File: src/rtl/calc_operand_sequencer_pkg.sv
// calc_operand_sequencer_pkg: FSM state encoding and default operand width shared with display/LED logic
package calc_operand_sequencer_pkg;
  localparam int CALC_WIDTH = 4;
  typedef enum logic [1:0] {
    LOAD_A = 2'b00,
    LOAD_B = 2'b01,
    FIRE   = 2'b10,
    SHOW   = 2'b11
  } calc_state_t;
endpackage

File: src/rtl/calc_operand_sequencer_btn_debounce.sv
// btn_debounce: synchronizes a raw button, accepts a level after DEBOUNCE_CYCLES stable samples, pulses on press
module btn_debounce #(
  parameter int DEBOUNCE_CYCLES = 16
) (
  input  logic clk,
  input  logic reset_n,
  input  logic raw,
  output logic level,
  output logic press
);
  localparam int CW = $clog2(DEBOUNCE_CYCLES + 1);
  logic meta, s, stable, stable_q;
  logic [CW-1:0] cnt;
  // two-flop synchronizer for the asynchronous button input
  always_ff @(posedge clk or negedge reset_n)
    if (!reset_n) {meta, s} <= 2'b00;
    else {meta, s} <= {raw, meta};
  // accept a new level only after DEBOUNCE_CYCLES consecutive differing samples
  always_ff @(posedge clk or negedge reset_n)
    if (!reset_n) begin
      cnt <= '0;
      stable <= 1'b0;
      stable_q <= 1'b0;
    end else begin
      stable_q <= stable;
      if (s == stable) cnt <= '0;
      else if (cnt == CW'(DEBOUNCE_CYCLES - 1)) begin
        stable <= s;
        cnt <= '0;
      end else cnt <= cnt + 1'b1;
    end
  assign level = stable;
  assign press = stable & ~stable_q;
endmodule

File: src/rtl/calc_operand_sequencer.sv
// calc_operand_sequencer: captures operands A then B/Cin on debounced presses and pulses enable once per calculation
module calc_operand_sequencer
  import calc_operand_sequencer_pkg::*;
#(
  parameter int WIDTH = CALC_WIDTH,
  parameter int DEBOUNCE_CYCLES = 16
) (
  input  logic             clk,
  input  logic             reset_n,
  input  logic [WIDTH-1:0] sw,
  input  logic             sw_cin,
  input  logic             btn_load,
  input  logic             btn_clear,
  output logic [WIDTH-1:0] A,
  output logic [WIDTH-1:0] B,
  output logic             Cin,
  output logic             enable,
  output logic [1:0]       state
);
  calc_state_t cur, nxt;
  logic [WIDTH-1:0] a_n, b_n;
  logic cin_n, load_p, clear_p, load_level, clear_level, unused_levels;
  btn_debounce #(.DEBOUNCE_CYCLES(DEBOUNCE_CYCLES)) u_load (
    .clk(clk), .reset_n(reset_n), .raw(btn_load), .level(load_level), .press(load_p)
  );
  btn_debounce #(.DEBOUNCE_CYCLES(DEBOUNCE_CYCLES)) u_clear (
    .clk(clk), .reset_n(reset_n), .raw(btn_clear), .level(clear_level), .press(clear_p)
  );
  assign unused_levels = load_level ^ clear_level;
  // state and operand registers
  always_ff @(posedge clk or negedge reset_n)
    if (!reset_n) begin
      cur <= LOAD_A;
      A <= '0;
      B <= '0;
      Cin <= 1'b0;
    end else begin
      cur <= nxt;
      A <= a_n;
      B <= b_n;
      Cin <= cin_n;
    end
  // next state and captures; clear wins over load, a load during FIRE is dropped
  always_comb begin
    nxt = cur;
    a_n = A;
    b_n = B;
    cin_n = Cin;
    enable = 1'b0;
    if (clear_p) begin
      nxt = LOAD_A;
      a_n = '0;
      b_n = '0;
      cin_n = 1'b0;
    end else
      case (cur)
        LOAD_A: if (load_p) begin a_n = sw; nxt = LOAD_B; end
        LOAD_B: if (load_p) begin b_n = sw; cin_n = sw_cin; nxt = FIRE; end
        FIRE: begin enable = 1'b1; nxt = SHOW; end
        SHOW: if (load_p) begin a_n = sw; nxt = LOAD_B; end
        default: nxt = LOAD_A;
      endcase
  end
  assign state = cur;
endmodule

File: config.mk
export PLATFORM = ihp-sg13g2
export DESIGN_NAME = calc_operand_sequencer
export DESIGN_NICKNAME = d
export VERILOG_FILES = /design/src/rtl/calc_operand_sequencer_pkg.sv /design/src/rtl/calc_operand_sequencer_btn_debounce.sv /design/src/rtl/calc_operand_sequencer.sv
export SDC_FILE = /design/constraint.sdc
export NUM_CORES = 1
export LEC_CHECK = 0
export BUFFER_PORTS_ARGS = -buffer_cell sg13g2_buf_2
export CAP_MARGIN = 15
export CORE_MARGIN = 20
export CORE_UTILIZATION = 49
export DETAILED_ROUTE_END_ITERATION = 12
export PLACE_DENSITY = 0.84
export SLEW_MARGIN = 10
export SYNTH_ARGS = -nofsm -noshare
export SYNTH_HDL_FRONTEND = slang
export SYNTH_SLANG_ARGS = --single-unit
File: constraint.sdc
create_clock -name clk -period 1.1 [get_ports clk]
set_clock_uncertainty 0.2 [all_clocks]
set_input_delay 0.055 -clock clk [delete_from_list [all_inputs] [get_ports clk]]
set_output_delay 0.055 -clock clk [all_outputs]
set_load 0.01 [all_outputs]
==> metrics.yaml, run 1 <==
power_mw: 1.99
antenna_found_initial: 0
nets: 152
ys_seq_area_frac: 0.669
core_um2: 3950
p_leak_nw: 96.9
portBuffers: 20
hold_violations: 0
grt_pass1_wl_um: 5370
seq_power_share: 0.733
wl_metal3_um: 1290
dr_wl_metal4_um: 48
critPathMaxFanout: 6
finalCriticalPeriod_ps: 1050
gp_congestion: 0.478
dp.cells: 120
path_cells: "buf_1 > xnor2_1 > and2_1 > mux2_1"
taps: 0
share_comb_of_total_power: 0.040
yosys_warnings: 1
yosys.cell_types.count: 17
syn_avg_cell_area_um2: 23.1
synth_area_um2: 2120
crit_required_ps: 1010
clk_pin_slew_ps: 50
period_share: 0.958
setup_viol: 0
clk_latency_ps: 230
vias: 784
drive_gt1_frac: 0.243
post_drt_wl_per_cell_um: 22.9
drt_iter0_markers: 24
die-area_um2: 11200
clk_path_buf_depth: 2
drv_slew: 0
dp_hpwl_um: 2480
htree_num_levels: 3
dieHeight_um: 106
place_ws_ps: 24.3
status: "completed"
intPower_mw: 1.70
hold_depth: 0
ys_ff_latch: 29
drtPass1Iterations: 4
numCtsBuffers: 9
reg2reg_depth: 4
peakVddDrop_mv: 4.76
cellPowerDensity_nw_per_um2: 748
switching_share: 0.148
crit_slowest_cell: "dfrbpq_2"
initial_utilization: 0.538
max_stage_delay_ps: 220
hp-class: "register to register"
vias_per_cell: 5.30
synth_fp_nets: 101
cts_root_buffer: "buf_2"
syn_to_final_growth_pct: 25.5
worst_pin_slew_ps: 228
drv_fanout: 0
layout_common_cells: "33 x buf_2, 28 x dfrbpq_1, 13 x buf_1"
grt_max_degree: 9
rsz0062_at_grt: "yes"
die_w_um: 106
ant_nets: 0
slew-limit-headroom: 0.909
wirelength_um: 3390
crit_arrival_ps: 960
ioPinCount: 21
cts_tree: "done"
layout_commonest_cell: "buf_2"
p_clk_frac: 0.227
p_switching_mw: 0.294
crit_path_start_kind: "register"
cp-end-kind: "register"
whs_ps: 0.947
grt-ovfl-total: 0
cap_violations: 0
row_count: 16
clock_sinks: 29
antenna_cells: 0
grt_util_all_layers: 0.0471
synthCells: 92
first_global_vias: 818
finalNonFillerCells: 148
wl_metal2_um: 2040
fmax_mhz: 948
critical_path_class: "register to register"
setup_ws_ps: 45.7
drcViolationCount: 0
## synth_stat cells
library cell | number | area, um2
nor2_1 | 11 | 79.8
buf_1 | 1 | 7.26
inv_1 | 1 | 5.44
and2_1 | 11 | 99.8
nor3_1 | 1 | 9.07
mux2_1 | 10 | 181
xor2_1 | 4 | 58.1
o21ai_1 | 2 | 18.1
nor2b_1 | 4 | 36.3
xnor2_1 | 7 | 102
nand3b_1 | 1 | 12.7
nand2b_1 | 1 | 9.07
nand2_1 | 2 | 14.5
nand3_1 | 2 | 18.1
nand4_1 | 3 | 32.7
a21oi_1 | 2 | 18.1
dfrbpq_1 | 29 | 1420
## layout make-up
class	instances	area, um2
flip-flops and latches	29	1420
clock buffers	13	111
inverters	1	7.26
fillers	185	1280
clock inverters	3	16.3
repair buffers	41	414
multi-input cells	61	693
## power groups by stage
stage,Combinational [mW],Sequential [mW],Clock (mW)
after global placement,0.0576,1.48,0
final,0.0790,1.46,0.453
after floorplan,0.0253,1.48,0
after CTS,0.0784,1.46,0.466
after detailed placement,0.0609,1.48,0
after global routing,0.0872,1.46,0.522
## state kept, by name, indices dropped and copies added, names as in the netlist
register and flops:
u_load.level 1, u_clear.level 1, u_clear.cnt 5, u_load.stable_q 1, Cin 1, u_clear.meta 1, u_load.s 1, u_clear.stable_q 1
state 2, B 4, u_load.cnt 5, A 4, u_load.meta 1, u_clear.s 1
## metrics by stage
step	cell area, um2	util	setup TNS [ps]
after CTS	2640	0.668	0
after floorplan	2120	-	-77.6
final	2660	0.675	0
after global placement	2370	0.600	0
after global routing	2660	0.675	-28.0
after detailed placement	2370	0.600	0
## what timing repair did
action / in CTS / in global routing
resized for setup: 1 / 3
setup buffers: 1 / 3
pin swaps: 0 / 2
hold buffers: 8 / 0
hold endpoints to repair: 16 / 0
setup endpoints to repair: 1 / 5
## worst max-delay path: cells and delay by family (launching register included)
kind / cells / cell delay (ps)
buffers and inverters: 1 / 90
XOR/XNOR: 1 / 80
multiplexers: 1 / 190
AND/OR/NAND/NOR: 1 / 170
flip-flops: 1 / 220
## logic make-up after synthesis
group | share of synthesized area
AOI/OAI and AO/OA | 0.0171
xor gates and xnor gates | 0.0752
buffers and inverters | 0.00598
DFF | 0.669
muxes | 0.0855
and+or+nand+nor | 0.147
## metal layers
layer	up-vias	part of all wire	GRT usage
Metal1	435	-	-
Metal4	0	0.014	0
Metal5	-	0	0
Metal2	338	0.60	0.134
Metal3	11	0.38	0.0638
## final timing paths
check	start	endpoint	slack, ps
worst min-delay path	u_load.meta$_DFF_PN0_	u_load.s$_DFF_PN0_	0.9
worst min register to register	u_load.meta$_DFF_PN0_	u_load.s$_DFF_PN0_	0.9
max in group asynchronous	reset_n	state[0]$_DFFE_PN0P_	170
worst max register to register	state[0]$_DFFE_PN0P_	A[3]$_DFFE_PN0P_	50
worst max-delay path	state[0]$_DFFE_PN0P_	A[3]$_DFFE_PN0P_	50
min in group asynchronous	reset_n	u_clear.cnt[0]$_DFF_PN0_	220
(Power assumes the default switching activity.)
==> inputs of run 2 (changes only) <==
- REMOVE_ABC_BUFFERS: default -> 1
==> run 2 against run 1 <==
  * The flow now finishes with violations (negative hold slack)
  * First-iteration DRC count did not move
  * Non-clock buffer count rose by 2
  * Sequential power barely moved
  * Critical path type unchanged
  * Fmax fell by 0.30%
  * Global-route usage fell by 0.19 points
  * Final area rose by 0.27%
  * Final cell count fell by 1.4%
  * Clock-buffer cell count fell by 4
==> metrics.yaml, run 2 (synthesized netlist as in run 1, its figures left out) <==
numCtsBuffers: 9
whs_ps: -1.42
place_area_um2: 2370
clock_sinks: 29
switching_share: 0.150
die_w_um: 106
dp.cells: 121
grt_util_all_layers: 0.0452
setup_tns_ps: 0
wirelength_um: 3360
dieHeight_um: 106
ant_nets: 0
cap_violations: 0
die-area_um2: 11200
cts_tree: "done"
finalCriticalPeriod_ps: 1060
grt_max_degree: 9
crit_arrival_ps: 960
reg_top3: "u_clear.cnt (5), u_load.cnt (5)"
violations: "negative hold slack"
setup_viol: 0
cp-end-kind: "register"
initial_utilization: 0.538
drv_fanout: 0
wl_metal3_um: 1560
layout_common_cells: "30 x buf_2, 26 x dfrbpq_1, 13 x buf_1"
peakVddDrop_mv: 4.84
first_global_vias: 834
final_util: 0.676
nets: 154
clk_latency_ps: 230
p_leak_nw: 98.2
critical_path_class: "register to register"
status: "finished with violations"
crit_required_ps: 1010
slew-limit-headroom: 0.913
core_um2: 3950
layout_commonest_cell: "buf_2"
clk_path_buf_depth: 2
drcViolationCount: 0
hp-class: "register to register"
gp_congestion: 0.484
p_switching_mw: 0.291
cellPowerDensity_nw_per_um2: 730
antenna_cells: 0
dp_hpwl_um: 2450
period_share: 0.961
drive_gt1_frac: 0.253
finalNonFillerCells: 146
p_clk_frac: 0.210
seq_power_share: 0.750
rsz0062_at_grt: "yes"
cts_root_buffer: "buf_2"
post_drt_wl_per_cell_um: 23.0
hold_violations: 2
portBuffers: 20
taps: 0
dr_wl_metal4_um: 44
drv_slew: 0
grt_pass1_wl_um: 5210
syn_to_final_growth_pct: 25.8
critPathMaxFanout: 4
fillerInstances: 183
place_ws_ps: 19.7
power_mw: 1.95
setup_ws_ps: 42.5
vias: 815
crit_path_start_kind: "register"
row_count: 16
clk_pin_slew_ps: 50
fmax_mhz: 946
ioPinCount: 21
antenna_found_initial: 0
drt_iter0_markers: 24
share_comb_of_total_power: 0.040
htree_num_levels: 3
grt-ovfl-total: 0
final_area_um2: 2670
drtPass1Iterations: 2
intPower_mw: 1.66
worst_pin_slew_ps: 218
vias_per_cell: 5.58
wl_metal2_um: 1760
run 2: changes by cell type in the layout (fill, tap and decap cells not counted):
cell	before	now
nor3_1	1	0
buf_8	0	1
nor3_2	0	1
dfrbpq_1	28	26
dfrbpq_2	1	3
buf_2	33	30
run 2: layout make-up:
class | instances | area, um2 | area share
clock inverters | 3 | 16.3 | 0.00611
multi-input cells | 61 | 700 | 0.262
inverters | 1 | 7.26 | 0.00272
repair buffers | 43 | 439 | 0.164
flip-flops and latches | 29 | 1430 | 0.534
clock buffers | 9 | 81.6 | 0.0306
run 2: worst paths after layout:
kind | start | end | slack (ps) | depth (start not counted)
worst max-delay path | state[0]$_DFFE_PN0P_ | B[0]$_DFFE_PN0P_ | 40 | 4
worst min-delay path | u_load.meta$_DFF_PN0_ | u_load.s$_DFF_PN0_ | -1 | 0
worst max register to register | state[0]$_DFFE_PN0P_ | B[0]$_DFFE_PN0P_ | 40 | 4
worst min register to register | u_load.meta$_DFF_PN0_ | u_load.s$_DFF_PN0_ | -1 | 0
max in group asynchronous | reset_n | B[0]$_DFFE_PN0P_ | 180 | 3
min in group asynchronous | reset_n | u_clear.cnt[4]$_DFF_PN0_ | 230 | 2
run 2: power by group through the flow:
stage               Sequential [mW]  Clock [mW]  Combinational, mW
floorplan                      1.48           0             0.0252
global placement               1.48           0             0.0573
detailed placement             1.48           0             0.0609
CTS                            1.46       0.418             0.0785
global route                   1.46       0.465             0.0864
finish                         1.46       0.409             0.0786
run 2: layer usage:
layer,up-vias,global-route usage,part of all wire
Metal3,13,0.0694,0.46
Metal2,368,0.118,0.52
Metal4,0,0,0.013
Metal5,-,0,0
Metal1,434,-,-
run 2: repair_timing:
action,4_1_cts,5_1_grt
endpoints found under the setup margin,1,5
endpoints found under the hold margin,16,0
cloned,0,0
hold buffers,8,0
pin swaps,0,3
setup buffers,1,4
resized for setup,2,7
run 2: worst max-delay path, stage by stage, from the launching register on:
cell and delay (ps):
dfrbpq_2 210, nand3b_1 100, o21ai_1 120, buf_2 130, mux2_1 170
==> inputs of run 3 (changes only) <==
- HOLD_SLACK_MARGIN: default -> 0.05
==> run 3 against run 2 <==
  * The run now ends clean
  * Final cell count is 1.4% higher
  * Clock-buffer cell count did not move
  * Non-clock buffer count increased by 2
  * Worst hold slack better by 81 ps
  * Setup slack better by 1.2 ps
  * Fmax grew 0.11%
  * Largest cell class unchanged
  * Highest routed layer unchanged
==> metrics.yaml, run 3 (synthesized netlist as in run 1, its figures left out) <==
post_drt_wl_per_cell_um: 23.2
drv_fanout: 0
drv_slew: 0
fmax_mhz: 947
taps: 0
top_usage_layer: "Metal2"
clk_latency_ps: 230
ioPinCount: 21
place_area_um2: 2370
slew-limit-headroom: 0.910
row_count: 16
setup_viol: 0
fillerInstances: 181
path_cells: "nand3b_1 > o21ai_1 > buf_2 > mux2_1"
layout_commonest_cell: "buf_2"
first_global_vias: 847
peakVddDrop_mv: 4.85
finalCriticalPeriod_ps: 1060
critical_path_class: "register to register"
dp_hpwl_um: 2450
drt_iter0_markers: 13
seq_power_share: 0.748
drive_gt1_frac: 0.250
cts_root_buffer: "buf_2"
portBuffers: 20
grt_use_metal4: 0
setup_tns_ps: 0
whs_ps: 79.2
numCtsBuffers: 9
hp-class: "register to register"
finalNonFillerCells: 148
final_util: 0.685
power_mw: 1.96
die-area_um2: 11200
status: "completed"
metal2_usage: 0.121
vias: 829
reg_top3: "u_clear.cnt (5), u_load.cnt (5)"
metal3_usage: 0.0694
vias_per_cell: 5.60
dieHeight_um: 106
p_leak_nw: 97.0
setup_ws_ps: 43.7
initial_utilization: 0.538
crit_required_ps: 1010
seqCellArea_um2: 1430
drtPass1Iterations: 3
share_comb_of_total_power: 0.043
grt_util_all_layers: 0.0458
cts_tree: "done"
worst_pin_slew_ps: 224
cp-end-kind: "register"
rsz0062_at_grt: "yes"
drcViolationCount: 0
grt_max_degree: 9
grt_pass1_wl_um: 5260
crit_arrival_ps: 960
ant_nets: 0
gp_congestion: 0.484
clock_sinks: 29
crit_slowest_cell: "dfrbpq_2"
wirelength_um: 3430
layout_common_cells: "30 x buf_2, 26 x dfrbpq_1, 13 x buf_1"
max_stage_delay_ps: 200
crit_path_start_kind: "register"
switching_share: 0.150
die_w_um: 106
clk_pin_slew_ps: 50
cellPowerDensity_nw_per_um2: 723
core_um2: 3950
multi_input_area_um2: 700
antenna_found_initial: 0
grt-ovfl-total: 0
final_area_um2: 2700
hold_violations: 0
p_switching_mw: 0.294
p_clk_frac: 0.210
dp.cells: 121
period_share: 0.960
intPower_mw: 1.66
place_ws_ps: 19.7
nets: 156
cap_violations: 0
antenna_cells: 0
syn_to_final_growth_pct: 27.4
clk_path_buf_depth: 2
critPathMaxFanout: 4
htree_num_levels: 3
run 3: per-layer routing:
layer | share of wire | wire length, um
Metal3 | 0.45 | 1530
Metal5 | 0 | 0
Metal4 | 0.017 | 58
Metal2 | 0.54 | 1840
run 3: final cells by class:
type	count	share of cell area
Clock inverter	3	0.00604
Clock buffer	9	0.0302
Sequential cell	29	0.528
Timing Repair Buffer	45	0.174
Inverter	1	0.00268
Multi-Input combinational cell	61	0.259
run 3: final timing paths:
path | slack (ps) | start | cells past startpoint | to
setup / recovery | 40 | state[0]$_DFFE_PN0P_ | 4 | B[0]$_DFFE_PN0P_
hold / removal | 80 | u_load.cnt[4]$_DFF_PN0_ | 1 | u_load.cnt[4]$_DFF_PN0_
setup reg to reg | 40 | state[0]$_DFFE_PN0P_ | 4 | B[0]$_DFFE_PN0P_
hold reg to reg | 80 | u_load.cnt[4]$_DFF_PN0_ | 1 | u_load.cnt[4]$_DFF_PN0_
max in group asynchronous | 170 | reset_n | 3 | u_load.cnt[2]$_DFF_PN0_
min in group asynchronous | 230 | reset_n | 2 | u_clear.cnt[4]$_DFF_PN0_
run 3: worst max-delay path: cells and delay by family, from the launching register on:
kind                   cells  cell delay, ps
flip-flops                 1             200
multiplexers               1             170
buffers and inverters      1             130
AO/OA/AOI/OAI              1             120
AND/OR/NAND/NOR            1             100
run 3: what timing repair did:
action | in CTS | in global routing
resized for setup | 2 | 7
endpoints found under the setup margin | 1 | 5
setup buffers | 1 | 4
hold buffers | 10 | 0
hold endpoints to repair | 18 | 0
pin swaps | 0 | 3
run 3: power groups by stage:
stage                     logic, mW  clock network, mW  registers, mW
final                        0.0831              0.410           1.46
after global routing         0.0909              0.465           1.46
after CTS                    0.0827              0.418           1.46
after detailed placement     0.0609                  0           1.48
after global placement       0.0573                  0           1.48
after floorplan              0.0252                  0           1.48
